<file path="config.mk">
export PLATFORM = ihp-sg13g2
export DESIGN_NAME = rob_commit_queue
export DESIGN_NICKNAME = d
export VERILOG_FILES = /design/src/rtl/cpu_pkg.sv /design/src/rtl/rob_ptr_ctrl.sv /design/src/rtl/rob_commit_queue.sv
export SDC_FILE = /design/constraint.sdc
export NUM_CORES = 1
export LEC_CHECK = 0
export ABC_CLOCK_PERIOD_IN_PS = 2120
export BUFFER_PORTS_ARGS = -buffer_cell sg13g2_buf_4
export CAP_MARGIN = 20
export CORE_ASPECT_RATIO = 0.8
export CORE_MARGIN = 22
export CORE_UTILIZATION = 59
export CTS_BUF_LIST = sg13g2_buf_16
export DETAILED_ROUTE_END_ITERATION = 16
export GPL_TIMING_DRIVEN = 1
export PLACE_DENSITY = 0.8
export SYNTH_ARGS = -nofsm -noshare
export SYNTH_HDL_FRONTEND = slang
export SYNTH_SLANG_ARGS = --single-unit
export TNS_END_PERCENT = 10
</file>
<file path="constraint.sdc">
create_clock -name clk -period 2.12 [get_ports clk]
set_input_delay 0.106 -clock clk [delete_from_list [all_inputs] [get_ports clk]]
set_output_delay 0.106 -clock clk [all_outputs]
set_load 0.05 [all_outputs]
</file>
<file path="src/rtl/cpu_pkg.sv">
// Shared definitions for the reorder buffer slice.
// Contents:
//   XLEN, REG_IDX_W   - datapath and architectural register index widths
//   ROB_DEPTH/IDX_W   - default reorder buffer geometry
//   commit_state_e    - commit sequencer states (IDLE / PULSE)
//   rob_entry_t       - one reorder buffer slot {busy, ready, rd, data}
package cpu_pkg;
  localparam int XLEN      = 32;
  localparam int REG_IDX_W = 5;
  localparam int ROB_DEPTH = 8;
  localparam int ROB_IDX_W = $clog2(ROB_DEPTH);

  typedef enum logic {
    COMMIT_IDLE  = 1'b0,
    COMMIT_PULSE = 1'b1
  } commit_state_e;

  typedef struct packed {
    logic                 busy;
    logic                 ready;
    logic [REG_IDX_W-1:0] rd;
    logic [XLEN-1:0]      data;
  } rob_entry_t;
endpackage

</file>
<file path="src/rtl/rob_ptr_ctrl.sv">
// Head/tail pointer pair for the reorder buffer. Each pointer carries an
// extra wrap bit so full and empty can be told apart when the indices match.
// Ports:
//   clk, rst_n   - clock, synchronous active-low reset
//   flush        - return both pointers to zero on the next edge
//   push / pop   - advance tail / head by one
//   head / tail  - pointers including wrap bit
//   full, empty  - occupancy flags, derived from the registered pointers
//   count        - tail - head, modular
module rob_ptr_ctrl #(
  parameter int IDX_W = 3
) (
  input  logic           clk,
  input  logic           rst_n,
  input  logic           flush,
  input  logic           push,
  input  logic           pop,
  output logic [IDX_W:0] head,
  output logic [IDX_W:0] tail,
  output logic           full,
  output logic           empty,
  output logic [IDX_W:0] count
);
  logic [IDX_W:0] head_reg;
  logic [IDX_W:0] tail_reg;

  always_ff @(posedge clk) begin
    if (!rst_n) begin
      head_reg <= '0;
      tail_reg <= '0;
    end else if (flush) begin
      head_reg <= '0;
      tail_reg <= '0;
    end else begin
      if (push) tail_reg <= tail_reg + 1'b1;
      if (pop)  head_reg <= head_reg + 1'b1;
    end
  end

  assign head  = head_reg;
  assign tail  = tail_reg;
  assign full  = (head_reg[IDX_W] != tail_reg[IDX_W]) &&
                 (head_reg[IDX_W-1:0] == tail_reg[IDX_W-1:0]);
  assign empty = (head_reg == tail_reg);
  assign count = tail_reg - head_reg;
endmodule

</file>
<file path="src/rtl/rob_commit_queue.sv">
// In-order reorder buffer feeding the register file write port.
// Entries are allocated at dispatch, filled from the common data bus and
// retired in program order, at most one every two cycles so that each
// register-file write is a clean single-cycle pulse.
// Ports:
//   clk, rst_n                      - clock, synchronous active-low reset
//   alloc_valid/alloc_rd            - dispatch request and destination reg
//   alloc_ready/alloc_tag           - slot available / tag granted (tail)
//   cdb_valid/cdb_tag/cdb_data      - result broadcast
//   flush                           - discard every in-flight entry
//   rob_write_enable/data/index     - register file commit interface
//   count, empty                    - occupancy
module rob_commit_queue
  import cpu_pkg::*;
#(
  parameter int DEPTH = ROB_DEPTH,
  parameter int IDX_W = ROB_IDX_W,
  parameter int XLEN  = cpu_pkg::XLEN
) (
  input  logic                 clk,
  input  logic                 rst_n,
  input  logic                 alloc_valid,
  input  logic [4:0]           alloc_rd,
  output logic                 alloc_ready,
  output logic [IDX_W-1:0]     alloc_tag,
  input  logic                 cdb_valid,
  input  logic [IDX_W-1:0]     cdb_tag,
  input  logic [XLEN-1:0]      cdb_data,
  input  logic                 flush,
  output logic                 rob_write_enable,
  output logic [XLEN-1:0]      rob_write_data,
  output logic [4:0]           rob_write_index,
  output logic [IDX_W:0]       count,
  output logic                 empty
);
  logic [IDX_W:0]   head_ptr;
  logic [IDX_W:0]   tail_ptr;
  logic             full;
  logic [IDX_W-1:0] head_idx;
  logic [IDX_W-1:0] tail_idx;
  logic             alloc_fire;
  logic             commit_fire;

  rob_entry_t entries [DEPTH];

  commit_state_e    state_reg, state_next;
  logic             we_reg, we_next;
  logic [XLEN-1:0]  wdata_reg, wdata_next;
  logic [4:0]       widx_reg, widx_next;

  assign head_idx    = head_ptr[IDX_W-1:0];
  assign tail_idx    = tail_ptr[IDX_W-1:0];
  assign alloc_ready = !full;
  assign alloc_tag   = tail_idx;
  // Full is taken from the registered pointers, so a slot freed by a commit
  // only becomes allocatable on the following cycle.
  assign alloc_fire  = alloc_valid && !full && !flush;

  rob_ptr_ctrl #(.IDX_W(IDX_W)) u_ptr (
    .clk   (clk),
    .rst_n (rst_n),
    .flush (flush),
    .push  (alloc_fire),
    .pop   (commit_fire),
    .head  (head_ptr),
    .tail  (tail_ptr),
    .full  (full),
    .empty (empty),
    .count (count)
  );

  // Per-entry state. Update order inside each slot gives allocation
  // precedence over a same-cycle broadcast, and commit clears last.
  for (genvar gi = 0; gi < DEPTH; gi++) begin : g_entry
    rob_entry_t entry_reg;

    always_ff @(posedge clk) begin
      if (!rst_n) begin
        entry_reg <= '0;
      end else if (flush) begin
        entry_reg.busy  <= 1'b0;
        entry_reg.ready <= 1'b0;
      end else begin
        if (cdb_valid && cdb_tag == IDX_W'(gi) && entry_reg.busy) begin
          entry_reg.data  <= cdb_data;
          entry_reg.ready <= 1'b1;
        end
        if (alloc_fire && tail_idx == IDX_W'(gi)) begin
          entry_reg.busy  <= 1'b1;
          entry_reg.ready <= 1'b0;
          entry_reg.rd    <= alloc_rd;
        end
        if (commit_fire && head_idx == IDX_W'(gi)) begin
          entry_reg.busy  <= 1'b0;
          entry_reg.ready <= 1'b0;
        end
      end
    end

    assign entries[gi] = entry_reg;
  end

  // Commit sequencer: IDLE retires the head when its result has landed,
  // PULSE is the mandatory low cycle after every retirement.
  always_comb begin
    state_next  = state_reg;
    commit_fire = 1'b0;
    we_next     = 1'b0;
    wdata_next  = wdata_reg;
    widx_next   = widx_reg;
    case (state_reg)
      COMMIT_IDLE: begin
        if (!flush && entries[head_idx].busy && entries[head_idx].ready) begin
          commit_fire = 1'b1;
          // x0 retires silently but still updates the data/index outputs.
          we_next     = (entries[head_idx].rd != 5'd0);
          wdata_next  = entries[head_idx].data;
          widx_next   = entries[head_idx].rd;
          state_next  = COMMIT_PULSE;
        end
      end
      COMMIT_PULSE: state_next = COMMIT_IDLE;
      default:      state_next = COMMIT_IDLE;
    endcase
  end

  always_ff @(posedge clk) begin
    if (!rst_n) begin
      state_reg <= COMMIT_IDLE;
      we_reg    <= 1'b0;
      wdata_reg <= '0;
      widx_reg  <= '0;
    end else begin
      state_reg <= state_next;
      we_reg    <= we_next;
      wdata_reg <= wdata_next;
      widx_reg  <= widx_next;
    end
  end

  assign rob_write_enable = we_reg;
  assign rob_write_data   = wdata_reg;
  assign rob_write_index  = widx_reg;
endmodule
</file>
==> results of run 1 <==
## metrics by stage
stage / power [mW] / hold slack, ns
after global placement: 9.620 / 0.2772
after floorplan: 9.540 / 0.2657
after global routing: 15.80 / 0.001692
final: 15.52 / 0.03878
after detailed placement: 9.623 / 0.2814
after CTS: 15.50 / 0.00007630
## cells in the final DEF (no fill, tap or decap), types with 4 or more instances in the layout
| master | count |
|---|---|
| mux4_1 | 75 |
| dfrbpq_1 | 359 |
| a21oi_1 | 273 |
| nor2b_1 | 7 |
| nand3b_1 | 8 |
| o21ai_1 | 153 |
| a221oi_1 | 4 |
| buf_2 | 14 |
| buf_4 | 94 |
| xor2_1 | 7 |
| nor2_1 | 22 |
| xnor2_1 | 6 |
| nand2_1 | 240 |
| and2_1 | 59 |
| nand2b_1 | 101 |
| dlygate4sd3_1 | 13 |
| nor2b_2 | 5 |
| nor3_1 | 71 |
| inv_1 | 24 |
| buf_1 | 198 |
| tiehi | 359 |
| buf_16 | 57 |
| nand3_1 | 39 |
| nand4_1 | 13 |
| mux2_1 | 89 |
## layer usage
layer   vias to the layer above  track usage  part of all wire  wire length, microns
Metal1                     7228            -                 -                     -
Metal2                     6929       0.2700              0.52                 35800
Metal3                      500       0.1709              0.44                 29950
Metal4                        6     0.001140             0.041                  2782
Metal5                        -            0           0.00079                    54
## power groups by stage
| stage | clock (mW) | sequential [mW] | combinational [mW] |
|---|---|---|---|
| global placement | 0 | 9.27 | 0.352 |
| global route | 6.17 | 9.19 | 0.433 |
| floorplan | 0 | 9.27 | 0.274 |
| detailed placement | 0 | 9.27 | 0.355 |
| finish | 5.93 | 9.19 | 0.393 |
| CTS | 5.94 | 9.19 | 0.368 |
## area by class of cell
| type | instances | area share |
|---|---|---|
| multi-input combinational | 1187 | 0.3408 |
| clock buffer | 57 | 0.06535 |
| inverter | 24 | 0.003348 |
| sequential | 359 | 0.4445 |
| tie | 359 | 0.06586 |
| clock inverter | 1 | 0.0001376 |
| timing repair buffer | 320 | 0.07998 |
## final timing paths
| kind | from | end | slack (ns) | cells past startpoint |
|---|---|---|---|---|
| worst max-delay path | u_ptr.head[0] | rob_write_data[7] | 0.29 | 7 |
| worst min register to register | entries[270] | entries[270] | 0.29 | 2 |
| worst max register to register | u_ptr.head[0] | rob_write_data[7] | 0.29 | 7 |
| worst min-delay path | cdb_data[11] | entries[128] | 0.04 | 3 |
## worst max-delay path, cell delays in order, from the launching register on
cell and delay [ns]:
dfrbpq_1 0.27, buf_1 0.20, buf_1 0.20, buf_1 0.30, buf_1 0.33, mux2_1 0.23
nor3_1 0.11, nor3_1 0.07
## cells by family (layout without fill, tap and decap cells)
logic type | count (synthesis) | in the layout
and+or+nand+nor | 579 | 579
AOI/OAI and AO/OA | 431 | 431
DFF | 359 | 359
buffers and inverters | 246 | 402
muxes | 164 | 164
xor gates and xnor gates | 13 | 13
other | 1 | 359
==> PnR_summary.wiki, run 1 <==
{| class="wikitable"
! Metric !! Value
|-
| Share of total power in combinational logic || 0.025
|-
| Crit path required time || 2.26 ns
|-
| Most frequent cell after synthesis || dfrbpq_1
|-
| Cell accounting for the most synthesized area || dfrbpq_1
|-
| Area overhead of the layout relative to synthesis || 14.81%
|-
| Post-cts hold buffer count || 9
|-
| RSZ-0062 raised after global routing || false
|-
| Final min period || 1.831 ns
|-
| Post-synthesis mux area share || 0.1298
|-
| DRC Markers || 0
|-
| Core area || 58120 sq um
|-
| Setup tns final || 0 ns
|-
| DP Cell Count || 2236
|-
| Top post-synthesis cells by area || dfrbpq_1 51%, mux4_1 8.3%, a21oi_1 7.2%
|-
| Num CTS Buffers || 54
|-
| Count of final max-slew check failures || 0
|-
| Detailed-route vias per instance || 6.356
|-
| Wire length per cell || 29.73 microns
|-
| Net load switching power || around 2.3 mW
|-
| Max capacitance violation total || 0
|-
| Half-perimeter wire length after placement || 51050 microns
|-
| Category of the most critical setup path || reg -> reg
|-
| Initial antenna violation count || 0
|-
| Worst-case vdd ir drop || 29.16 mV
|-
| Worst clock skew || 0.008698 ns
|-
| Number of standard-cell rows in the floorplan || 57
|-
| Total placed instance area || 36760 sq um
|-
| Worst Setup Slack, final || 0.2889 ns
|-
| Routed wire length || 68590 microns
|-
| Number of gates resized after cts || 0
|-
| Postcts setup bufs || 0
|-
| Prevailing post-synth register cell || dfrbpq_1
|-
| TritonCTS clock tree || built
|-
| Syn avg cell area || 19.22 sq um
|-
| Internal power || 13.20 mW
|-
| Antenna Nets Post-Route || 0
|-
| Hold Fails Final Rpt || 0
|-
| Hold crit path type || in -> reg
|-
| Final Instance Area || 39560 sq um
|-
| Result of the run || finished clean
|-
| Post-synthesis instance total || 1793
|-
| Layout fillers || 2600
|-
| Leakage power total || 1405 nW
|-
| Bufs on Longest Clock Path || 3
|-
| H-tree depth || 3
|-
| Via count of the routed design || approximately 15000
|-
| CTS sink count || 359
|-
| Max-fanout violation count || 0
|-
| Sequential Power Share || 0.593
|-
| Worst setup SP type || flop
|-
| Sort of element at the end of the critical path || flop
|-
| Max-slew headroom || 0.7112
|-
| Yosys warning count || 1
|-
| Xor/xnor cell area share of the yosys netlist || 0.005476
|-
| Die height || 260.2 microns
|-
| Horiz. Die Dim || 314.2 microns
|-
| Clk slew on worst S/H paths || 0.03 ns
|-
| Final RePlAce weighted congestion || ~0.49
|-
| Number of well taps || 0
|-
| Simple-Gate Fraction of Synth Area || 0.1418
|-
| Root buffer cell || buf_16
|-
| Overflow after GRT || 0
|-
| Final period utilization || 0.8637
|-
| Number of DRC markers after the initial detailed-route iteration || a little under 900
|-
| Initial Utilization || 0.5929
|-
| Number of input and output port buffers inserted || 91
|-
| Ratio of total power to cell area || about 390 nW/um^2
|-
| Maximum number of pins on one net before global-route repair || 9
|-
| Wire length of the first global-routing pass || 106300 microns
|-
| Highest clock rate || 0.5461 GHz
|-
| Data arrival time at the worst-slack endpoint || 1.98 ns
|-
| Worst Path Max Fanout || 8
|-
| Global Route Usage Sum || 0.1080
|-
| Commonest cells post-synth || 359 x dfrbpq_1, 273 x a21oi_1, 240 x nand2_1
|-
| Antenna diodes || 0
|-
| Distinct cell type count of the synthesized netlist || 35
|-
| Flip-flop count of the largest register after layout || 312
|-
| Final Instance Count excl. Fillers || 2307
|-
| Synthesized flop and latch total || 359
|-
| Largest family of logic cells by synthesized area || simple AND/OR/NAND/NOR gates
|-
| Measured slew at the worst slew-check pin || 0.7241 ns
|-
| Area taken by multi-input logic gates || 13480 sq um
|-
| Proportion of total power due to net switching || 0.1490
|-
| Proportion of power drawn by the clock network || 0.382
|-
| Final setup violation count || 0
|-
| Summed instance area of the synthesized netlist || 34460 sq um
|-
| Post-Route Utilization || 0.6807
|-
| Worst-Skew Late Latency || ~0.27 ns
|-
| Count of TritonRoute iterations in the first routing pass || 5
|-
| Vias in the first global route || 14905
|-
| Ports || 92
|-
| Worst slack after detailed placement || ~0.32 ns
|-
| Fraction of post-synthesis cell area in the top cell type by area || 0.5103
|-
| Proportion of synthesized chip area in sequential cells || 0.5103
|-
| Layout net count || 2350
|-
| Register cell area after layout || 17590 sq um
|-
| Fraction of layout cells with a size suffix above 1 || 0.07629
|-
| Die area || 81750 sq um
|-
| Compound-Gate Fraction of Synth Area || 0.1142
|}
Power figures use the tool's default switching activity.
==> run 2: changes to the inputs <==
Settings changed: SLEW_MARGIN from default to 0, SYNTH_HIERARCHICAL from default to 1.
==> PnR_summary.wiki, run 2 <==
{| class="wikitable"
! Metric !! Value
|-
| Wire length per cell || 27.47 microns (-7.6%)
|-
| Category of the most critical setup path || reg -> reg
|-
| Data arrival time at the worst-slack endpoint || 2.05 ns (+0.07 ns)
|-
| Commonest cells post-synth || 359 x dfrbpq_1, 285 x nand2_1, 274 x a21oi_1
|-
| Core area || 57000 sq um (-1.9%)
|-
| Most frequent cell after synthesis || dfrbpq_1
|-
| Worst-case vdd ir drop || 9.616 mV (-67%)
|-
| Cell accounting for the most synthesized area || dfrbpq_1
|-
| Wire length of the first global-routing pass || 101800 microns (-4.3%)
|-
| Highest clock rate || 0.5270 GHz (-3.5%)
|-
| Ratio of total power to cell area || 385.4 nW/um^2 (-1.7%)
|-
| Number of standard-cell rows in the floorplan || 56 (-1.8%)
|-
| Count of final max-slew check failures || 0 (unchanged)
|-
| Xor/xnor cell area share of the yosys netlist || 0.005922 (+0.0004468)
|-
| Hold crit path type || in -> reg
|-
| Max capacitance violation total || 0 (unchanged)
|-
| Area overhead of the layout relative to synthesis || 17.14%
|-
| Metal2 WL || 34260 microns (-4.3%)
|-
| Layout net count || 2406 (+2.4%)
|-
| Routed wire length || 64920 microns (-5.3%)
|-
| Prevailing post-synth register cell || dfrbpq_1
|-
| Largest family of logic cells by synthesized area || simple AND/OR/NAND/NOR gates
|-
| Compound-Gate Fraction of Synth Area || 0.1058 (-0.008442)
|-
| Ports || 92 (unchanged)
|-
| Half-perimeter wire length after placement || 48060 microns (-5.9%)
|-
| Maximum number of pins on one net before global-route repair || 9 (unchanged)
|-
| CTS sink count || 359 (unchanged)
|-
| Die height || 259.7 microns (-0.18%)
|-
| Number of gates resized after cts || 0 (unchanged)
|-
| Detailed-route vias per instance || 5.981 (-5.9%)
|-
| DRC Markers || 0 (unchanged)
|-
| Cell at the slowest stage of the critical path || dfrbpq_1
|-
| Flip-flop count of the largest register after layout || 312 (unchanged)
|-
| Sort of element at the end of the critical path || flop
|-
| Worst-Skew Late Latency || 0.27 ns (about the same)
|-
| Bufs on Longest Clock Path || 3 (unchanged)
|-
| Distinct cell type count of the synthesized netlist || 36 (+2.9%)
|-
| Measured slew at the worst slew-check pin || 1.000 ns (+0.2760 ns)
|-
| Num CTS Buffers || 54 (unchanged)
|-
| Proportion of synthesized chip area in sequential cells || 0.5126 (+0.002213)
|-
| Crit path max-delay family || buffers and inverters
|-
| Metal3 Wirelength || 28780 microns (-3.9%)
|-
| Crit path buffers/inverters || 5 (+1)
|-
| Summed instance area of the synthesized netlist || 34310 sq um (-0.43%)
|-
| Count of TritonRoute iterations in the first routing pass || 5 (unchanged)
|-
| Hold Fails Final Rpt || 0 (unchanged)
|-
| Overflow after GRT || 0 (unchanged)
|-
| Horiz. Die Dim || 313.6 microns (-0.19%)
|-
| H-tree depth || 3 (unchanged)
|-
| Top post-synthesis cells by area || dfrbpq_1 51%, mux4_1 8.4%, a21oi_1 7.2%
|-
| Sequential Power Share || 0.593 (about the same)
|-
| Final RePlAce weighted congestion || 0.4852 (-0.63%)
|-
| Cells along the critical path || buf_2 -> buf_1 -> buf_1 -> buf_1 -> buf_1 -> nand2b_1 -> a21oi_1 -> mux2_1
|-
| Longest individual stage delay on the worst path || 0.31 ns (-0.02 ns)
|-
| Via count of the routed design || 14133 (-3.6%)
|-
| Initial antenna violation count || 0 (unchanged)
|-
| Vias in the first global route || 14573 (-2.2%)
|-
| Max-slew headroom || 0.6011 (-0.1101)
|-
| CP most frequent cell || buf_1
|-
| Final setup violation count || 0 (unchanged)
|-
| Number of input and output port buffers inserted || 91 (unchanged)
|-
| Number of well taps || 0 (unchanged)
|-
| Max-fanout violation count || 0 (unchanged)
|-
| Antenna diodes || 0 (unchanged)
|-
| Metal4 Routed Length || 1880 microns (-32%)
|-
| Initial Utilization || 0.6020 (+0.009053)
|-
| Final min period || 1.898 ns (+0.06651 ns)
|-
| Simple-Gate Fraction of Synth Area || 0.1682 (+0.02637)
|-
| Internal power || 13.20 mW (about the same)
|-
| Proportion of power drawn by the clock network || 0.383 (about the same)
|-
| Crit path required time || 2.27 ns (about the same)
|-
| Fraction of post-synthesis cell area in the top cell type by area || 0.5126 (+0.002213)
|-
| Worst clock skew || 0.005497 ns (-0.003201 ns)
|-
| Leakage power total || 1308 nW (-6.9%)
|-
| Post-synthesis instance total || 1825 (+1.8%)
|-
| Post-synthesis mux area share || 0.1315 (+0.001673)
|-
| Clk slew on worst S/H paths || 0.02 ns (about the same)
|-
| Global Route Usage Sum || 0.1027 (-0.005342)
|-
| TritonCTS clock tree || built
|-
| Layout fillers || 2454 (-5.6%)
|-
| Commonest cells after routing, fill and taps aside || 359 x dfrbpq_1, 359 x tiehi, 285 x nand2_1
|-
| Proportion of total power due to net switching || 0.1477 (-0.001297)
|-
| Worst Path Max Fanout || 8 (unchanged)
|-
| Root buffer cell || buf_16
|-
| Number of DRC markers after the initial detailed-route iteration || 792 (-8.8%)
|-
| Synthesized flop and latch total || 359 (unchanged)
|-
| Setup tns final || 0 ns (unchanged)
|-
| Syn avg cell area || 18.80 sq um (-2.2%)
|-
| Result of the run || finished clean
|-
| Yosys warning count || 4 (+3)
|-
| Antenna Nets Post-Route || 0 (unchanged)
|-
| Share of total power in combinational logic || 0.024 (about the same)
|-
| Net load switching power || 2.289 mW (-1.0%)
|-
| Overall power consumption || 15.49 mW (-0.17%)
|-
| RSZ-0062 raised after global routing || false
|-
| Final period utilization || 0.8951 (+0.03137)
|-
| Fraction of layout cells with a size suffix above 1 || 0.08972 (+0.01343)
|-
| Worst setup SP type || flop
|-
| Die area || 81450 sq um (-0.37%)
|}
==> run 2: cell count changes after synthesis, moves of 30 or more <==
cell and delta:
nor3_1 -61, nand2_1 +45, o21ai_1 -49, nand3_1 -30, nand2b_1 +91, and2_1 +40
==> run 2: per-stage QoR <==
stage	setup WS (ns)	utilization	std cells	instance area, sq um	hold slack (ns)
floorplan	0.5150	-	2182	36900	0.2748
global placement	0.2075	0.6543	2286	37290	0.2896
detailed placement	0.1259	0.6543	2286	37290	0.2936
CTS	0.2156	0.7052	2363	40190	0.0002357
global route	0.09687	0.7052	2363	40190	0.002784
finish	0.2224	0.7052	2363	40190	0.03431
==> run 2: path summary, 6_finish.rpt <==
check / startpoint / endpoint / slack [ns] / cells after the start
max reg2reg: u_ptr/head[0] / rob_write_data[19] / 0.22 / 8
min: cdb_data[15] / entries[132] / 0.03 / 3
min reg2reg: entries[176] / entries[176] / 0.30 / 2
max: u_ptr/head[0] / rob_write_data[19] / 0.22 / 8
==> run 2: cell type report <==
type	instances	area [sq um]	share of cell area
timing repair buffer	320	3224	0.08021
tie	359	2605	0.06482
sequential	359	17590	0.4375
inverter	13	74.39	0.001851
clock buffer	57	2586	0.06433
multi-input combinational	1254	14110	0.3511
clock inverter	1	5.443	0.0001354
==> run 2: power groups by stage <==
stage | logic, mW | clock network [mW] | registers [mW]
floorplan | 0.229 | 0 | 9.27
global placement | 0.326 | 0 | 9.26
detailed placement | 0.331 | 0 | 9.26
CTS | 0.356 | 5.94 | 9.19
global route | 0.414 | 6.17 | 9.19
finish | 0.372 | 5.93 | 9.19
==> run 2: worst reg2reg max path, stage delays in order (launching register included) <==
cell	delay, ns
dfrbpq_1	0.31
buf_2	0.23
buf_1	0.29
buf_1	0.24
buf_1	0.21
buf_1	0.20
nand2b_1	0.11
a21oi_1	0.06
mux2_1	0.12
==> run 2: kinds of logic (layout without fill, tap and decap cells) <==
| group | count (synthesis) | in the layout |
|---|---|---|
| flip-flops | 359 | 359 |
| XOR/XNOR | 14 | 14 |
| buffers and inverters | 210 | 391 |
| multiplexers | 165 | 165 |
| AND/OR/NAND/NOR | 683 | 683 |
| AO/OA/AOI/OAI | 392 | 392 |
| other | 2 | 359 |
==> run 2: routing by layer <==
metal / part of all wire / GRT usage
Metal5: 0.000015 / 0
Metal4: 0.029 / 0.0001037
Metal3: 0.44 / 0.1650
Metal2: 0.53 / 0.2544
==> run 2: repair_timing <==
action,CTS,global route
hold buffers,19,0
setup buffers,0,0
endpoints found under the hold margin,30,0
